<file path="config.mk">
export PLATFORM = asap7
export DESIGN_NAME = moore_seq_tx
export DESIGN_NICKNAME = d
export VERILOG_FILES = /design/src/rtl/moore_seq_tx.sv
export SDC_FILE = /design/constraint.sdc
export NUM_CORES = 1
export LEC_CHECK = 0
export ABC_CLOCK_PERIOD_IN_PS = 190
export BUFFER_PORTS_ARGS = -buffer_cell BUFx2_ASAP7_75t_R
export CAP_MARGIN = 30
export CORE_MARGIN = 2.5
export CORE_UTILIZATION = 38
export CORNER = BC
export CTS_BUF_LIST = BUFx8_ASAP7_75t_R
export DETAILED_ROUTE_END_ITERATION = 6
export GPL_TIMING_DRIVEN = 0
export PLACE_DENSITY = 0.6
export SETUP_SLACK_MARGIN = 50.0
export SLEW_MARGIN = 15
export SYNTH_ARGS = -nofsm -noshare
export SYNTH_HDL_FRONTEND = slang
export SYNTH_SLANG_ARGS = --single-unit
</file>
<file path="constraint.sdc">
# times in ps, capacitances in fF
create_clock -name clk -period 190 [get_ports clk]
set_input_delay 9.5 -clock clk [delete_from_list [all_inputs] [get_ports clk]]
set_output_delay 9.5 -clock clk [all_outputs]
set_load 10 [all_outputs]
</file>
<file path="src/rtl/moore_seq_tx.sv">
`default_nettype none
// +--------------------------------------------------------------------------+
// | moore_seq_tx : serial frame transmitter (sync word, payload, idle gap)    |
// | Rev 1.0                                                                   |
// +--------------------------------------------------------------------------+
module moore_seq_tx #(
  parameter int                SYNC_W     = 4,
  parameter logic [SYNC_W-1:0] SYNC       = 4'b1011,
  parameter int                DATA_W     = 8,
  parameter int                GAP_CYCLES = 1
) (
  input  logic              clk,
  input  logic              clear,
  input  logic              in_valid,
  input  logic [DATA_W-1:0] in_data,
  output logic              in_ready,
  output logic              out,
  output logic              busy,
  output logic              done
);

  localparam int c_max_sd = (SYNC_W > DATA_W) ? SYNC_W : DATA_W;
  localparam int c_max    = (c_max_sd > GAP_CYCLES) ? c_max_sd : GAP_CYCLES;
  localparam int c_cnt_w  = $clog2(c_max + 1);

  localparam logic [c_cnt_w-1:0] c_sync_last = c_cnt_w'(SYNC_W - 1);
  localparam logic [c_cnt_w-1:0] c_data_last = c_cnt_w'(DATA_W - 1);
  localparam logic [c_cnt_w-1:0] c_gap_last  = c_cnt_w'(GAP_CYCLES - 1);
  localparam logic [c_cnt_w-1:0] c_cnt_one   = c_cnt_w'(1);

  typedef enum logic [1:0] {
    S_IDLE = 2'd0,
    S_SYNC = 2'd1,
    S_DATA = 2'd2,
    S_GAP  = 2'd3
  } state_t;

  state_t              r_state;
  logic [c_cnt_w-1:0]  r_cnt;
  logic [SYNC_W-1:0]   r_sync;
  logic [DATA_W-1:0]   r_data;

  // Each branch pre-computes the bit for the next cycle so out stays registered.
  always_ff @(posedge clk) begin
    if (!clear) begin
      r_state  <= S_IDLE;
      r_cnt    <= '0;
      r_sync   <= '0;
      r_data   <= '0;
      out      <= 1'b0;
      busy     <= 1'b0;
      done     <= 1'b0;
      in_ready <= 1'b1;
    end else begin
      case (r_state)
        S_IDLE: begin
          out  <= 1'b0;
          done <= 1'b0;
          if (in_valid) begin
            r_state  <= S_SYNC;
            r_cnt    <= '0;
            r_data   <= in_data;
            r_sync   <= SYNC << 1;
            out      <= SYNC[SYNC_W-1];
            busy     <= 1'b1;
            in_ready <= 1'b0;
          end
        end
        S_SYNC: begin
          if (r_cnt == c_sync_last) begin
            r_state <= S_DATA;
            r_cnt   <= '0;
            out     <= r_data[DATA_W-1];
            r_data  <= r_data << 1;
          end else begin
            r_cnt  <= r_cnt + c_cnt_one;
            out    <= r_sync[SYNC_W-1];
            r_sync <= r_sync << 1;
          end
        end
        S_DATA: begin
          if (r_cnt == c_data_last) begin
            r_state <= S_GAP;
            r_cnt   <= '0;
            out     <= 1'b0;
            done    <= 1'b1;
          end else begin
            r_cnt  <= r_cnt + c_cnt_one;
            out    <= r_data[DATA_W-1];
            r_data <= r_data << 1;
          end
        end
        S_GAP: begin
          out  <= 1'b0;
          done <= 1'b0;
          if (r_cnt == c_gap_last) begin
            r_state  <= S_IDLE;
            r_cnt    <= '0;
            busy     <= 1'b0;
            in_ready <= 1'b1;
          end else begin
            r_cnt <= r_cnt + c_cnt_one;
          end
        end
        default: begin
          r_state  <= S_IDLE;
          r_cnt    <= '0;
          out      <= 1'b0;
          busy     <= 1'b0;
          done     <= 1'b0;
          in_ready <= 1'b1;
        end
      endcase
    end
  end

endmodule
`default_nettype wire

</file>
<file path="asap7_excerpts/config.mk">
# Excerpt of asap7/config.mk
# A value set with ?= is a default, which the design's own settings replace.
export DONT_USE_CELLS          = *x1p*_ASAP7* *xp*_ASAP7*
export DONT_USE_CELLS          += SDF* ICG*
export IO_PLACER_H             ?= M4
export IO_PLACER_V             ?= M5
export PLACE_DENSITY ?= 0.60
export MIN_ROUTING_LAYER       ?= M2
export MIN_CLK_ROUTING_LAYER   ?= M4
export MAX_ROUTING_LAYER       ?= M7
</file>
<file path="asap7_excerpts/tech.lef">
# Excerpt of asap7/lef/asap7_tech_1x_201209.lef
LAYER M1
  TYPE ROUTING ;
  DIRECTION VERTICAL ;
  PITCH 0.036 ;
  WIDTH 0.018 ;
END M1
LAYER M2
  TYPE ROUTING ;
  DIRECTION HORIZONTAL ;
  WIDTH 0.018 ;
  PITCH 0.045 0.036 ;
END M2
LAYER M3
  TYPE ROUTING ;
  DIRECTION VERTICAL ;
  PITCH 0.036 ;
  WIDTH 0.018 ;
END M3
LAYER M4
  TYPE ROUTING ;
  DIRECTION HORIZONTAL ;
  PITCH 0.048 ;
  WIDTH 0.024 ;
END M4
LAYER M5
  TYPE ROUTING ;
  DIRECTION VERTICAL ;
  PITCH 0.048 ;
  WIDTH 0.024 ;
END M5
LAYER M6
  TYPE ROUTING ;
  DIRECTION HORIZONTAL ;
  PITCH 0.064 ;
  WIDTH 0.032 ;
END M6
LAYER M7
  TYPE ROUTING ;
  DIRECTION VERTICAL ;
  PITCH 0.064 ;
  WIDTH 0.032 ;
  TYPE ROUTING ;
  DIRECTION VERTICAL ;
END M7
# Excerpt of asap7/lef/asap7sc7p5t_28_R_1x_220121a.lef
SITE asap7sc7p5t
  CLASS CORE ;
  SIZE 0.054 BY 0.270 ;
END asap7sc7p5t
</file>
<file path="asap7_excerpts/setRC.tcl">
# Excerpt of asap7/setRC.tcl
# kohm/um and fF/um, for estimates until the routed wires are extracted.
set_layer_rc -layer M2 -resistance 4.62311E-02 -capacitance 1.84542E-01
set_layer_rc -layer M3 -resistance 3.63251E-02 -capacitance 1.53955E-01
set_layer_rc -layer M4 -resistance 2.03083E-02 -capacitance 1.89434E-01
set_layer_rc -layer M5 -resistance 1.93005E-02 -capacitance 1.71593E-01
set_layer_rc -layer M6 -resistance 1.18619E-02 -capacitance 1.76146E-01
set_layer_rc -layer M7 -resistance 1.25311E-02 -capacitance 1.47030E-01
set_wire_rc -signal -resistance 3.23151E-02 -capacitance 1.73323E-01
set_wire_rc -clock -resistance 5.13971E-02 -capacitance 1.44549E-01
</file>
<file path="asap7_excerpts/cells.lib">
/* An excerpt, not the whole library; the values are those that the flow read. Cells: for some kinds
   of gate, the type with the most instances after synthesis (run 1). Some cells of the worst setup
   path after layout (run 1) are included. Delay tables are given for some arcs of that path.
   Further tables are examples, with their first few index points only. Units and nominal
   conditions, the same in each file, are given once. Other cells, attributes and tables are
   omitted. */
/* asap7/lib/NLDM/asap7sc7p5t_INVBUF_RVT_FF_nldm_220122.lib.gz */
library (asap7sc7p5t_INVBUF_RVT_FF_nldm_211120) {
  delay_model : table_lookup;
  capacitive_load_unit (1,ff);
  leakage_power_unit : "1pW";
  time_unit : "1ps";
  voltage_unit : "1V";
  nom_temperature : 0;
  nom_voltage : 0.77;
  operating_conditions (PVT_0P77V_0C) {
    process : 1;
    temperature : 0;
    voltage : 0.77;
  }
  lu_table_template (delay_template_7x7_x1) {
    variable_1 : input_net_transition;
    variable_2 : total_output_net_capacitance;
  }
  cell (BUFx12f_ASAP7_75t_R) {
    area : 0.26244;
    pin (Y) {
      direction : output;
      function : "A";
      timing () {
        related_pin : "A";
        timing_sense : positive_unate;
        timing_type : combinational;
        cell_fall (delay_template_7x7_x1) {
          index_1 ("5, 10, 20, 40, 80, 160, 320");
          index_2 ("5.76, 11.52, 23.04, 46.08, 92.16, 184.32, 368.64");
          values ( \
            "12.252, 13.9989, 16.9135, 22.1278, 31.9075, 51.2091, 89.6831", \
            "13.8548, 15.603, 18.5397, 23.7199, 33.5404, 52.8436, 91.3182", \
            "16.8647, 18.6264, 21.5805, 26.7748, 36.5894, 55.8234, 94.3049", \
            "21.2243, 23.0763, 26.1282, 31.413, 41.3017, 60.529, 99.0054", \
            "27.3667, 29.3252, 32.5475, 37.9913, 47.9343, 67.343, 105.668", \
            "35.987, 38.1467, 41.6004, 47.2449, 57.2506, 76.5994, 115.15", \
            "48.4865, 50.9096, 54.6943, 60.816, 71.0482, 90.4158, 128.824" \
          );
        }
      }
    }
    pin (A) {
      direction : input;
      capacitance : 2.60175;
      rise_capacitance : 2.60175;
      fall_capacitance : 2.59691;
    }
  }
  cell (INVx1_ASAP7_75t_R) {
    area : 0.04374;
    leakage_power () {
      value : 32.6162;
    }
    pin (Y) {
      direction : output;
      function : "!A";
    }
    pin (A) {
      direction : input;
      capacitance : 0.683716;
      rise_capacitance : 0.683678;
      fall_capacitance : 0.683716;
    }
  }
}
/* asap7/lib/NLDM/asap7sc7p5t_OA_RVT_FF_nldm_211120.lib.gz */
library (asap7sc7p5t_OA_RVT_FF_nldm_211120) {
  cell (OA21x2_ASAP7_75t_R) {
    area : 0.10206;
    leakage_power () {
      value : 118.393;
    }
    pin (Y) {
      direction : output;
      function : "(A1 * B) + (A2 * B)";
    }
    pin (A1) {
      direction : input;
      capacitance : 0.618357;
      rise_capacitance : 0.61012;
      fall_capacitance : 0.618357;
    }
    pin (A2) {
      direction : input;
      capacitance : 0.64849;
      rise_capacitance : 0.64849;
      fall_capacitance : 0.648421;
    }
    pin (B) {
      direction : input;
      capacitance : 0.636321;
      rise_capacitance : 0.636321;
      fall_capacitance : 0.629252;
    }
  }
}
/* asap7/lib/NLDM/asap7sc7p5t_SIMPLE_RVT_FF_nldm_211120.lib.gz */
library (asap7sc7p5t_SIMPLE_RVT_FF_nldm_250407) {
  cell (NAND2x1_ASAP7_75t_R) {
    area : 0.08748;
    cell_leakage_power : 73.0228;
    leakage_power () {
      value : 73.0228;
    }
    pin (Y) {
      direction : output;
      function : "(!A) + (!B)";
    }
    pin (A) {
      direction : input;
      capacitance : 1.07898;
      rise_capacitance : 1.07898;
      fall_capacitance : 1.04531;
    }
    pin (B) {
      direction : input;
      capacitance : 1.08055;
      rise_capacitance : 1.07894;
      fall_capacitance : 1.08055;
    }
  }
}
/* asap7/lib/NLDM/asap7sc7p5t_SEQ_RVT_FF_nldm_220123.lib */
library (asap7sc7p5t_SEQ_RVT_FF_nldm_220123) {
  lu_table_template (delay_template_7x7) {
    variable_1 : input_net_transition;
    variable_2 : total_output_net_capacitance;
  }
  power_lut_template (passive_power_template_7x1) {
    variable_1 : input_transition_time;
  }
  cell (DFFHQNx1_ASAP7_75t_R) {
    area : 0.2916;
    leakage_power () {
      value : 150.698;
    }
    pin (QN) {
      direction : output;
      function : "IQN";
      timing () {
        related_pin : "CLK";
        timing_sense : non_unate;
        timing_type : rising_edge;
        cell_fall (delay_template_7x7) {
          index_1 ("5, 10, 20, 40, 80, 160, 320");
          index_2 ("0.72, 1.44, 2.88, 5.76, 11.52, 23.04, 46.08");
          values ( \
            "32.221, 35.789, 41.5655, 50.4255, 65.2031, 92.4605, 145.878", \
            "33.746, 37.3171, 43.095, 51.954, 66.7169, 93.9906, 147.409", \
            "36.461, 40.0331, 45.8049, 54.6668, 69.46, 96.7046, 150.123", \
            "40.3932, 43.9543, 49.7248, 58.5865, 73.3693, 100.627, 154.045", \
            "45.564, 49.1282, 54.8955, 63.7651, 78.5317, 105.809, 159.231", \
            "52.3004, 55.8437, 61.6145, 70.4879, 85.2735, 112.537, 165.966", \
            "60.604, 64.1543, 69.9242, 78.7897, 93.5819, 120.861, 174.31" \
          );
        }
      }
    }
    pin (CLK) {
      direction : input;
      capacitance : 0.52201;
      rise_capacitance : 0.517449;
      fall_capacitance : 0.52201;
      internal_power () {
        when : "(!D * !QN)";
        fall_power (passive_power_template_7x1) {
          index_1 ("5, 10");
          values ( \
            "0.729938, 0.724046" \
          );
        }
      }
    }
    pin (D) {
      direction : input;
      capacitance : 0.62135;
      rise_capacitance : 0.62135;
      fall_capacitance : 0.619256;
    }
    ff (IQN,IQNN) {
      clocked_on : "CLK";
      next_state : "!D";
    }
  }
}
</file>
The excerpt's cells in the synthesized netlist (run 1)
Instances and area
  DFFHQNx1: count 21, area of all instances 6.124 µm²
  NAND2x1: count 21, area of all instances 1.837 µm²
  OA21x2: count 15, area of all instances 1.531 µm²
  INVx1: count 15, area of all instances 0.656 µm²
  BUFx12f: count 1, area of all instances 0.262 µm²
  types not in the excerpt (20): count 60, area of all instances 6.488 µm²
  total: count 133, area of all instances 16.898 µm²

Slew, load and delay along the final worst setup path (run 1)
Loads are pin plus wire capacitance. Wire resistance can move a delay away from a plain table lookup.
Start of the path
  path kind: reg-to-reg
  clock arrival at the launching flip-flop: 34.2 ps
Arc by arc
  DFFHQNx1: pins CLK to QN, edges rise to fall, input wire delay 0.0 ps, slew at the input 12.1 ps, fanout 1, load capacitance 1.41 fF, cell delay 37.7 ps, output arrival 71.9 ps
  BUFx6f: pins A to Y, edges fall to fall, input wire delay 0.1 ps, slew at the input 17.2 ps, fanout 3, load capacitance 3.78 fF, cell delay 16.0 ps, output arrival 88.0 ps
  OR2x6: pins A to Y, edges fall to fall, input wire delay 0.2 ps, slew at the input 7.0 ps, fanout 4, load capacitance 3.52 fF, cell delay 19.0 ps, output arrival 107.3 ps
  OR2x6: pins A to Y, edges fall to fall, input wire delay 0.3 ps, slew at the input 8.8 ps, fanout 2, load capacitance 1.44 fF, cell delay 18.2 ps, output arrival 125.8 ps
  AO221x1: pins A1 to Y, edges fall to fall, input wire delay 0.1 ps, slew at the input 6.7 ps, fanout 1, load capacitance 1.35 fF, cell delay 23.0 ps, output arrival 148.9 ps
  BUFx6f: pins A to Y, edges fall to fall, input wire delay 0.1 ps, slew at the input 11.9 ps, fanout 7, load capacitance 8.26 fF, cell delay 16.2 ps, output arrival 165.1 ps
  BUFx12f: pins A to Y, edges fall to fall, input wire delay 1.5 ps, slew at the input 12.2 ps, fanout 5, load capacitance 4.97 fF, cell delay 14.2 ps, output arrival 180.8 ps
  NAND2x1: pins B to Y, edges fall to rise, input wire delay 0.3 ps, slew at the input 6.2 ps, fanout 1, load capacitance 0.55 fF, cell delay 6.1 ps, output arrival 187.3 ps
  OA211x2: pins C to Y, edges rise to rise, input wire delay 0.0 ps, slew at the input 12.2 ps, fanout 1, load capacitance 0.78 fF, cell delay 19.9 ps, output arrival 207.2 ps
At the end point
  arrival time: 207.3 ps
  data required time: 217.6 ps
  setup slack: 10.2 ps

==> results of run 1 <==
==> layer usage <==
layer	track usage (%)	vias to the layer above
M7	0	-
M6	0	0
M5	1.29	0
M4	1.50	10
M3	5.45	63
M2	7.05	680
M1	-	520
==> worst paths after layout <==
kind	startpoint	to	slack, ps	cells after the start
setup / recovery	r_cnt[0]$_SDFFE_PN0P_	r_data[4]$_SDFFE_PN0P_	10	8
hold / removal	clear	in_ready$_SDFFE_PN1P_	3	3
setup reg to reg	r_cnt[0]$_SDFFE_PN0P_	r_data[4]$_SDFFE_PN0P_	10	8
hold reg to reg	r_sync[2]$_SDFFE_PN0P_	r_sync[3]$_SDFFE_PN0P_	49	2
==> cell type report <==
class	instances	share of cell area, %
buffer	8	5.01
tap	46	6.14
sequential	21	28.0
clock inverter	1	0.267
multi-input combinational	89	42.6
timing repair buffer	32	12.5
inverter	15	3.07
clock buffer	3	2.40
==> cell families after synthesis <==
family	Yosys count
xor+xnor	2
compound gates	40
flops	21
buf+inv	23
simple gates	47
==> cell usage after synthesis <==
cell type  count
DFFHQNx1      21
NAND2x1       21
INVx1         15
OA21x2        15
OA211x2       12
OR3x1          6
AO21x1         5
AOI21x1        4
NOR2x1         4
OR2x2          4
AND2x2         3
AND4x1         3
BUFx2          3
BUFx6f         3
AND3x1         2
OR2x6          2
XOR2x2         2
AO221x1        1
AO22x1         1
AOI22x1        1
BUFx12f        1
BUFx3          1
NOR3x1         1
OAI21x1        1
OR4x1          1
==> flip-flops by register name (all words and copies together), names as in the netlist <==
| signal | cells |
|---|---|
| done | 1 |
| r_state | 2 |
| r_data | 8 |
| out | 1 |
| r_sync | 3 |
| busy | 1 |
| in_ready | 1 |
| r_cnt | 4 |
==> worst max-delay path, cell delays in order (launching register included) <==
cell	delay, ps
DFFHQNx1	38
BUFx6f	16
OR2x6	19
OR2x6	18
AO221x1	23
BUFx6f	16
BUFx12f	14
NAND2x1	6
OA211x2	20
==> stage by stage <==
| stage | total power, mW | cell area (µm²) | setup WS (ps) |
|---|---|---|---|
| finish | 0.843 | 21.8 | 10.2 |
| global route | 0.869 | 21.8 | 6.61 |
| CTS | 0.824 | 21.3 | 9.87 |
| detailed placement | 0.652 | 19.3 | -2.86 |
| global placement | 0.649 | 19.3 | -1.79 |
| floorplan | 0.613 | 16.9 | 3.76 |
==> where the power goes <==
part	internal (mW)	leakage [nW]	switching [mW]
Combinational	0.240	11.4	0.202
Clock	0.0735	0.489	0.0577
Sequential	0.242	3.37	0.0288
Total	0.555	15.3	0.288
==> timing repair <==
action	CTS	global route
hold buffers	2	0
setup buffers	10	5
endpoints found under the hold margin	2	0
pin swaps	9	5
resized for setup	5	4
endpoints found under the setup margin	19	18
cloned	1	0
==> flow_metrics.py, run 1 <==
metrics = {
    "final_layout": {
        "diodes": 0,
        "final_cells": 215,
        "area_growth_pct": 29.3,
        "fillers": 235,
        "final_common_cell": "DFFHQNx1",
        "final_nets": 181,
        "final_cell_mix": "DFFHQNx1, NAND2x1, BUFx2, OA21x2",
        "seqCellArea_um2": 6.12,
        "multi_input_area_um2": 9.30,
        "utilization_pct": 53.4,
        "final_layout_size_suffix_gt1_share_pct": 51.5,
    },
    "floorplan": {
        "fp.dieW_um": 11.7,
        "initial_core_util_pct": 41.3,
        "num_io_pins": 15,
        "placeableCoreArea_um2": 40.9,
        "dieArea_um2": 136,
        "std_cell_rows": 23,
        "die_h_um": 11.7,
    },
    "global_routing": {
        "grt_max_degree": 13,
        "grt_overflow": 0,
        "track_usage_pct": 3.13,
        "grt_pass1_wl_um": 550,
        "grt_pass1_vias": 1159,
    },
    "synth": {
        "yosysSeqAreaShare_pct": 36.2,
        "synth_cell_types": 25,
        "synth_comb_area_leader": "simple AND/OR/NAND/NOR gates",
        "synth_cells": 133,
        "synthXorXnorAreaFrac_pct": 1.90,
        "ys_seq_elements": 21,
        "synthTopCellsByArea": "DFFHQNx1, NAND2x1, OA21x2",
        "netlist.area_leader.share_pct": 36.2,
        "synth_compound_area_share_pct": 25.9,
        "synthAdderAreaFrac_pct": 0,
        "syn-mean-instance-area_um2": 0.127,
        "syn-num-nets": 144,
        "yosysWarnings": 1,
        "syn_area_um2": 16.9,
        "synthSimpleGateAreaFrac_pct": 26.1,
        "yosys.area.top_type": "DFFHQNx1",
    },
    "routing": {
        "wl_per_cell_um": 1.62,
        "wl_um": 348,
        "routed-wl-m3_um": 158,
        "wl_m4_um": 30,
        "drtIter0Drc": 16,
        "m2_length_um": 143,
        "routed.top_layer": "M5",
        "viasPerCell": 5.92,
        "drc_errors": 0,
        "firstDrtPassIters": 2,
        "vias": 1273,
        "antenna_left": 0,
    },
    "worst_hold_path": {
        "min-delay-path-class": "in -> reg",
    },
    "clock_tree": {
        "clkTransAtPathRegs_ps": 13,
        "cts_made_buffers": 3,
        "htree_num_levels": 1,
        "cts_tree": "built",
        "cts.path.max_buffers": 2,
        "insertion_delay_ps": 35,
        "cts_root_buf": "BUFx8",
        "cts.sinks": 21,
    },
    "worst_setup_path": {
        "setup.worst_path.start_class": "flop",
        "required_ps": 218,
        "critPathKind": "reg -> reg",
        "crit_fanout": 7,
        "crit_arrival_ps": 207,
        "worstSetupEndpointType": "flop",
    },
    "sta": {
        "tightest_slew_ps": 41.2,
        "slew_headroom_pct": 87.1,
        "finalMaxSlewViolations": 0,
        "finalSetupViolations": 0,
        "fin_tns_setup_ps": 0,
        "finalCriticalPeriod_ps": 180,
        "fin_skew_ps": 1.59,
        "hold_viol_final": 0,
        "fin_hold_ws_ps": 3.07,
        "fin_crit_sh_pct": 94.6,
        "rsz0062_at_grt": "true",
        "max_freq_mhz": 5560,
    },
    "power_and_ir_drop": {
        "p_per_area_nw_per_um2": 38600,
        "vdd_drop_max_v": 0.00759,
        "p_leak_nw": 15.3,
    },
    "placed_design": {
        "dp_cells": 193,
        "hpwl_um": 247,
        "place.port_buffers": 14,
        "gp_congestion": 0.517,
    },
    "status": {
        "status": "finished, final reports clean",
    },
    "job": {
        "maxCapViolCount": 0,
    },
}
Power figures use the tool's default switching activity.
==> run 2, diff against run 1 <==
--- a/config.mk
+++ b/config.mk
@@ -14,8 +14,9 @@
 export CTS_BUF_LIST = BUFx8_ASAP7_75t_R
 export DETAILED_ROUTE_END_ITERATION = 6
 export GPL_TIMING_DRIVEN = 0
-export PLACE_DENSITY = 0.6
+export HOLD_SLACK_MARGIN = 15.0
 export SETUP_SLACK_MARGIN = 50.0
+export SKIP_LAST_GASP = 1
 export SLEW_MARGIN = 15
 export SYNTH_ARGS = -nofsm -noshare
 export SYNTH_HDL_FRONTEND = slang
==> run 2 against run 1 <==
  * Utilization is 2.1 points higher
  * Wire length grew 0.29%
  * Critical endpoint unchanged
  * Clock skew is 0.052 ps lower
  * Clock power about the same
  * Power up 0.67%
  * Largest cell class unchanged
  * Critical path depth stayed put
  * Cell count rose by 5.6%
  * Sequential power barely moved
  * Hold slack improved by 16 ps
  * Worst setup slack lost 0.30 ps
  * Die area stayed put
==> flow_metrics.py, run 2 (synthesis results as in run 1) <==
metrics = {
    "worst_setup_path": {
        "crit_arrival_ps": 208,
        "r2r-start": "r_cnt[1]$_SDFFE_PN0P_",
        "r2r_cells": 8,
        "worstSetupEndpointType": "flop",
        "critPathKind": "reg -> reg",
        "regToRegEndpoint": "r_data[4]$_SDFFE_PN0P_",
        "crit_fanout": 7,
        "required_ps": 218,
        "setup.worst_path.start_class": "flop",
        "reg2reg_setup_slack_ps": 10,
    },
    "placed_design": {
        "dp_slack_ps": -2.86,
        "place.port_buffers": 14,
        "gp_congestion": 0.517,
        "hpwl_um": 247,
    },
    "sta": {
        "hold_viol_final": 0,
        "max_freq_mhz": 5550,
        "fin_ws_ps": 9.95,
        "fin_hold_ws_ps": 18.9,
        "slew_headroom_pct": 87.1,
        "fin_crit_sh_pct": 94.8,
        "finalSetupViolations": 0,
        "tightest_slew_ps": 41.1,
        "rsz0062_at_grt": "true",
        "finalCriticalPeriod_ps": 180,
        "fin_skew_ps": 1.54,
        "finalMaxSlewViolations": 0,
    },
    "routing": {
        "antenna_left": 0,
        "drtIter0Drc": 9,
        "vias": 1327,
        "wl_per_cell_um": 1.54,
        "wl_um": 349,
        "viasPerCell": 5.85,
        "firstDrtPassIters": 2,
        "drc_errors": 0,
    },
    "global_routing": {
        "grt_pass1_wl_um": 560,
        "grt_overflow": 0,
        "grt_max_degree": 13,
        "grt_pass1_vias": 1206,
        "track_usage_pct": 3.17,
    },
    "worst_hold_path": {
        "min_path_cells": 3,
        "min-delay-path-class": "in -> reg",
        "min_to": "busy$_SDFFE_PN0P_",
        "hold_start": "clear",
    },
    "clock_tree": {
        "cts_root_buf": "BUFx8",
        "cts.path.max_buffers": 2,
        "insertion_delay_ps": 35,
        "cts_tree": "built",
        "cts.sinks": 21,
        "cts_made_buffers": 3,
        "clkTransAtPathRegs_ps": 13,
        "htree_num_levels": 1,
    },
    "job": {
        "maxCapViolCount": 0,
    },
    "floorplan": {
        "fp.dieW_um": 11.7,
        "dieArea_um2": 136,
        "initial_core_util_pct": 41.3,
        "placeableCoreArea_um2": 40.9,
        "num_io_pins": 15,
        "die_h_um": 11.7,
        "std_cell_rows": 23,
    },
    "power_and_ir_drop": {
        "p_per_area_nw_per_um2": 37400,
        "vdd_drop_max_v": 0.00759,
        "p_sw_mw": 0.289,
        "power_mw": 0.849,
        "seq_power_share_pct": 31.9,
        "clkPwrFrac_pct": 15.5,
        "swShare_pct": 34.0,
        "pwr-share-comb_pct": 52.7,
        "p_leak_nw": 15.8,
        "internal_power_mw": 0.560,
    },
    "final_layout": {
        "final_layout_size_suffix_gt1_share_pct": 54.7,
        "final_nets": 193,
        "final_common_cell": "BUFx2",
        "largest_reg_flops": 8,
        "diodes": 0,
        "regMostFlops": "r_data",
        "final_cell_mix": "BUFx2, DFFHQNx1, NAND2x1, OA21x2",
        "top_regs": "r_data (8), r_cnt (4), r_sync (3)",
        "area_growth_pct": 34.4,
    },
    "status": {
        "status": "finished, final reports clean",
    },
}
## run 2: cell type report
type	count	area (µm²)
buffer	8	1.09
tap	46	1.34
clock buffer	3	0.525
clock inverter	1	0.0583
fill	240	18.2
inverter	15	0.671
multi-input combinational	89	9.30
timing repair buffer	44	3.60
sequential	21	6.12
## run 2: routing by layer
layer	GRT usage (%)	up-vias	routed length, µm
M1	-	544	-
M2	7.21	710	146
M3	5.79	63	165
M4	1.38	10	27
M5	1.02	0	10
M6	0	0	0
M7	0	-	0
## run 2: power by group through the flow
stage               Combinational (mW)  Sequential, mW  Clock [mW]
detailed placement               0.375           0.277           0
floorplan                        0.338           0.274           0
CTS                              0.427           0.271       0.132
global route                     0.464           0.273       0.138
finish                           0.447           0.271       0.131
global placement                 0.372           0.277           0
## run 2: worst max-delay path: stages, from the launching register on
cell      delay, ps
DFFHQNx1         38
BUFx6f           16
OR2x6            19
OR2x6            18
AO221x1          23
BUFx6f           16
BUFx12f          14
NAND2x1           6
OA211x2          20
## run 2: how the worst max path moves through the flow
stage | from | end | slack, ps | depth (start not counted)
finish | r_cnt[1]$_SDFFE_PN0P_ | r_data[4]$_SDFFE_PN0P_ | 10 | 8
global route | r_cnt[1]$_SDFFE_PN0P_ | r_data[4]$_SDFFE_PN0P_ | 7 | 8
CTS | r_cnt[1]$_SDFFE_PN0P_ | r_data[4]$_SDFFE_PN0P_ | 10 | 8
detailed placement | r_state[0]$_SDFFE_PN0P_ | r_data[4]$_SDFFE_PN0P_ | -3 | 8
global placement | r_state[0]$_SDFFE_PN0P_ | r_data[4]$_SDFFE_PN0P_ | -2 | 8
floorplan | r_cnt[0]$_SDFFE_PN0P_ | r_data[4]$_SDFFE_PN0P_ | 4 | 8
## run 2: what timing repair did
item | 4_1_cts | 5_1_grt
endpoints found under the hold margin | 14 | 0
gates resized for setup | 5 | 4
setup endpoints to repair | 19 | 18
setup buffers | 10 | 5
cloned | 1 | 0
pin swaps | 9 | 6
hold buffers | 14 | 0
## run 2: through the flow
step / std cells / area (µm²) / util (%) / TNS, ps
after CTS: 222 / 22.1 / 54.1 / 0
after detailed placement: 193 / 19.3 / 47.2 / -5.54
after global placement: 193 / 19.3 / 47.2 / -3.53
after floorplan: 133 / 16.9 / - / 0
final: 227 / 22.7 / 55.5 / 0
after global routing: 227 / 22.7 / 55.5 / 0
==> run 3, diff against run 2 <==
--- a/config.mk
+++ b/config.mk
@@ -5,13 +5,12 @@
 export SDC_FILE = /design/constraint.sdc
 export NUM_CORES = 1
 export LEC_CHECK = 0
-export ABC_CLOCK_PERIOD_IN_PS = 190
+export ABC_CLOCK_PERIOD_IN_PS = 170
 export BUFFER_PORTS_ARGS = -buffer_cell BUFx2_ASAP7_75t_R
 export CAP_MARGIN = 30
 export CORE_MARGIN = 2.5
 export CORE_UTILIZATION = 38
 export CORNER = BC
-export CTS_BUF_LIST = BUFx8_ASAP7_75t_R
 export DETAILED_ROUTE_END_ITERATION = 6
 export GPL_TIMING_DRIVEN = 0
 export HOLD_SLACK_MARGIN = 15.0
==> constraint.sdc (replaced) <==
# times in ps, capacitances in fF
create_clock -name clk -period 170 [get_ports clk]
set_input_delay 8.5 -clock clk [delete_from_list [all_inputs] [get_ports clk]]
set_output_delay 8.5 -clock clk [all_outputs]
set_load 10 [all_outputs]
==> run 3 against run 2 <==
  * The run now ends with negative setup slack unresolved
  * Power grew 16%
  * Sequential share of layout area down 0.82 points
  * Cell area increased by 3.4%
  * Wire length rose by 1.7%
  * Critical path type unchanged
==> flow_metrics.py, run 3 (synthesis results as in run 1) <==
metrics = {
    "status": {
        "status": "finished, violations left",
        "violations": "negative setup slack",
    },
    "sta": {
        "finalCriticalPeriod_ps": 184,
        "finalMaxSlewViolations": 0,
        "fin_skew_ps": 1.80,
        "fin_tns_setup_ps": -89.2,
        "fin_crit_sh_pct": 108,
        "max_freq_mhz": 5440,
        "finalSetupViolations": 10,
        "tightest_slew_ps": 40.3,
        "slew_headroom_pct": 87.4,
        "fin_hold_ws_ps": 16.1,
        "hold_viol_final": 0,
        "fin_ws_ps": -14.0,
        "rsz0062_at_grt": "true",
    },
    "floorplan": {
        "placeableCoreArea_um2": 40.9,
        "std_cell_rows": 23,
        "initial_core_util_pct": 41.3,
        "die_h_um": 11.7,
        "num_io_pins": 15,
        "fp.dieW_um": 11.7,
        "dieArea_um2": 136,
    },
    "final_layout": {
        "regMostFlops": "r_data",
        "utilization_pct": 57.4,
        "final_cell_area_um2": 23.5,
        "largest_reg_flops": 8,
        "final_cell_mix": "BUFx2, DFFHQNx1, NAND2x1, BUFx3, OA21x2",
        "final_nets": 198,
        "top_regs": "r_data (8), r_cnt (4), r_sync (3)",
        "final_cells": 232,
        "diodes": 0,
        "final_common_cell": "BUFx2",
        "fillers": 230,
        "area_growth_pct": 39.0,
        "final_layout_size_suffix_gt1_share_pct": 57.0,
    },
    "worst_setup_path": {
        "critPathKind": "reg -> reg",
        "setup.worst_path.start_class": "flop",
        "worstSetupEndpointType": "flop",
        "crit_fanout": 7,
        "required_ps": 199,
        "crit_arrival_ps": 213,
    },
    "routing": {
        "firstDrtPassIters": 2,
        "viasPerCell": 5.79,
        "antenna_left": 0,
        "wl_per_cell_um": 1.53,
        "drtIter0Drc": 26,
        "drc_errors": 0,
        "vias": 1344,
        "wl_um": 355,
    },
    "placed_design": {
        "gp_congestion": 0.510,
        "dp_cells": 193,
        "hpwl_um": 245,
        "dp_slack_ps": -23.0,
        "place_area_um2": 19.3,
        "place.port_buffers": 14,
    },
    "global_routing": {
        "grt_max_degree": 14,
        "grt_overflow": 0,
        "grt_pass1_vias": 1317,
        "track_usage_pct": 3.26,
        "grt_pass1_wl_um": 581,
    },
    "clock_tree": {
        "cts.sinks": 21,
        "cts_root_buf": "BUFx2",
        "clkTransAtPathRegs_ps": 31,
        "insertion_delay_ps": 36,
        "cts.path.max_buffers": 2,
        "cts_made_buffers": 3,
        "cts_tree": "built",
        "htree_num_levels": 1,
    },
    "power_and_ir_drop": {
        "p_per_area_nw_per_um2": 42000,
        "power_mw": 0.987,
        "p_leak_nw": 16.9,
        "vdd_drop_max_v": 0.0124,
    },
    "worst_hold_path": {
        "min-delay-path-class": "in -> reg",
    },
    "job": {
        "maxCapViolCount": 0,
    },
}
## run 3: what timing repair did
item,4_1_cts,5_1_grt
hold buffers,16,0
setup buffers,14,4
cloned,1,0
pin swaps,14,7
endpoints found under the setup margin,24,25
gates resized for setup,11,11
hold endpoints to repair,17,0
## run 3: final timing paths
kind / cells past startpoint / slack [ps] / start / to
worst max-delay path: 8 / -14 / r_cnt[0]$_SDFFE_PN0P_ / r_data[4]$_SDFFE_PN0P_
worst min-delay path: 4 / 16 / in_data[4] / r_data[4]$_SDFFE_PN0P_
worst max register to register: 8 / -14 / r_cnt[0]$_SDFFE_PN0P_ / r_data[4]$_SDFFE_PN0P_
worst min register to register: 2 / 50 / r_sync[2]$_SDFFE_PN0P_ / r_sync[3]$_SDFFE_PN0P_
## run 3: cell type report
cell class | count | area, µm² | share of cell area (%)
multi-input cells | 89 | 9.30 | 39.6
flip-flops and latches | 21 | 6.14 | 26.1
repair buffers | 49 | 4.21 | 17.9
well taps | 46 | 1.34 | 5.71
plain buffers | 8 | 1.15 | 4.90
inverters | 15 | 0.685 | 2.92
clock buffers | 4 | 0.656 | 2.79
## run 3: critical path, cell delays in order (launching register included)
cell	delay, ps
DFFHQNx1	42
BUFx6f	16
OR2x6	19
OR2x6	18
AO221x1	23
BUFx6f	17
BUFx12f	14
NAND2x1	6
OA211x2	20
## run 3: metal layers
layer  vias up  routed length (µm)  GRT usage (%)
M7           -                   0              0
M5           0                  14           1.29
M3          49                 165           6.17
M2         727                 154           7.21
M4          14                  20           1.15
M6           0                   0              0
M1         554                   -              -
## run 3: report_power, final
group | internal, mW | switching [mW] | total [mW]
Clock | 0.102 | 0.0668 | 0.169
Combinational | 0.287 | 0.229 | 0.517
Sequential | 0.269 | 0.0323 | 0.301
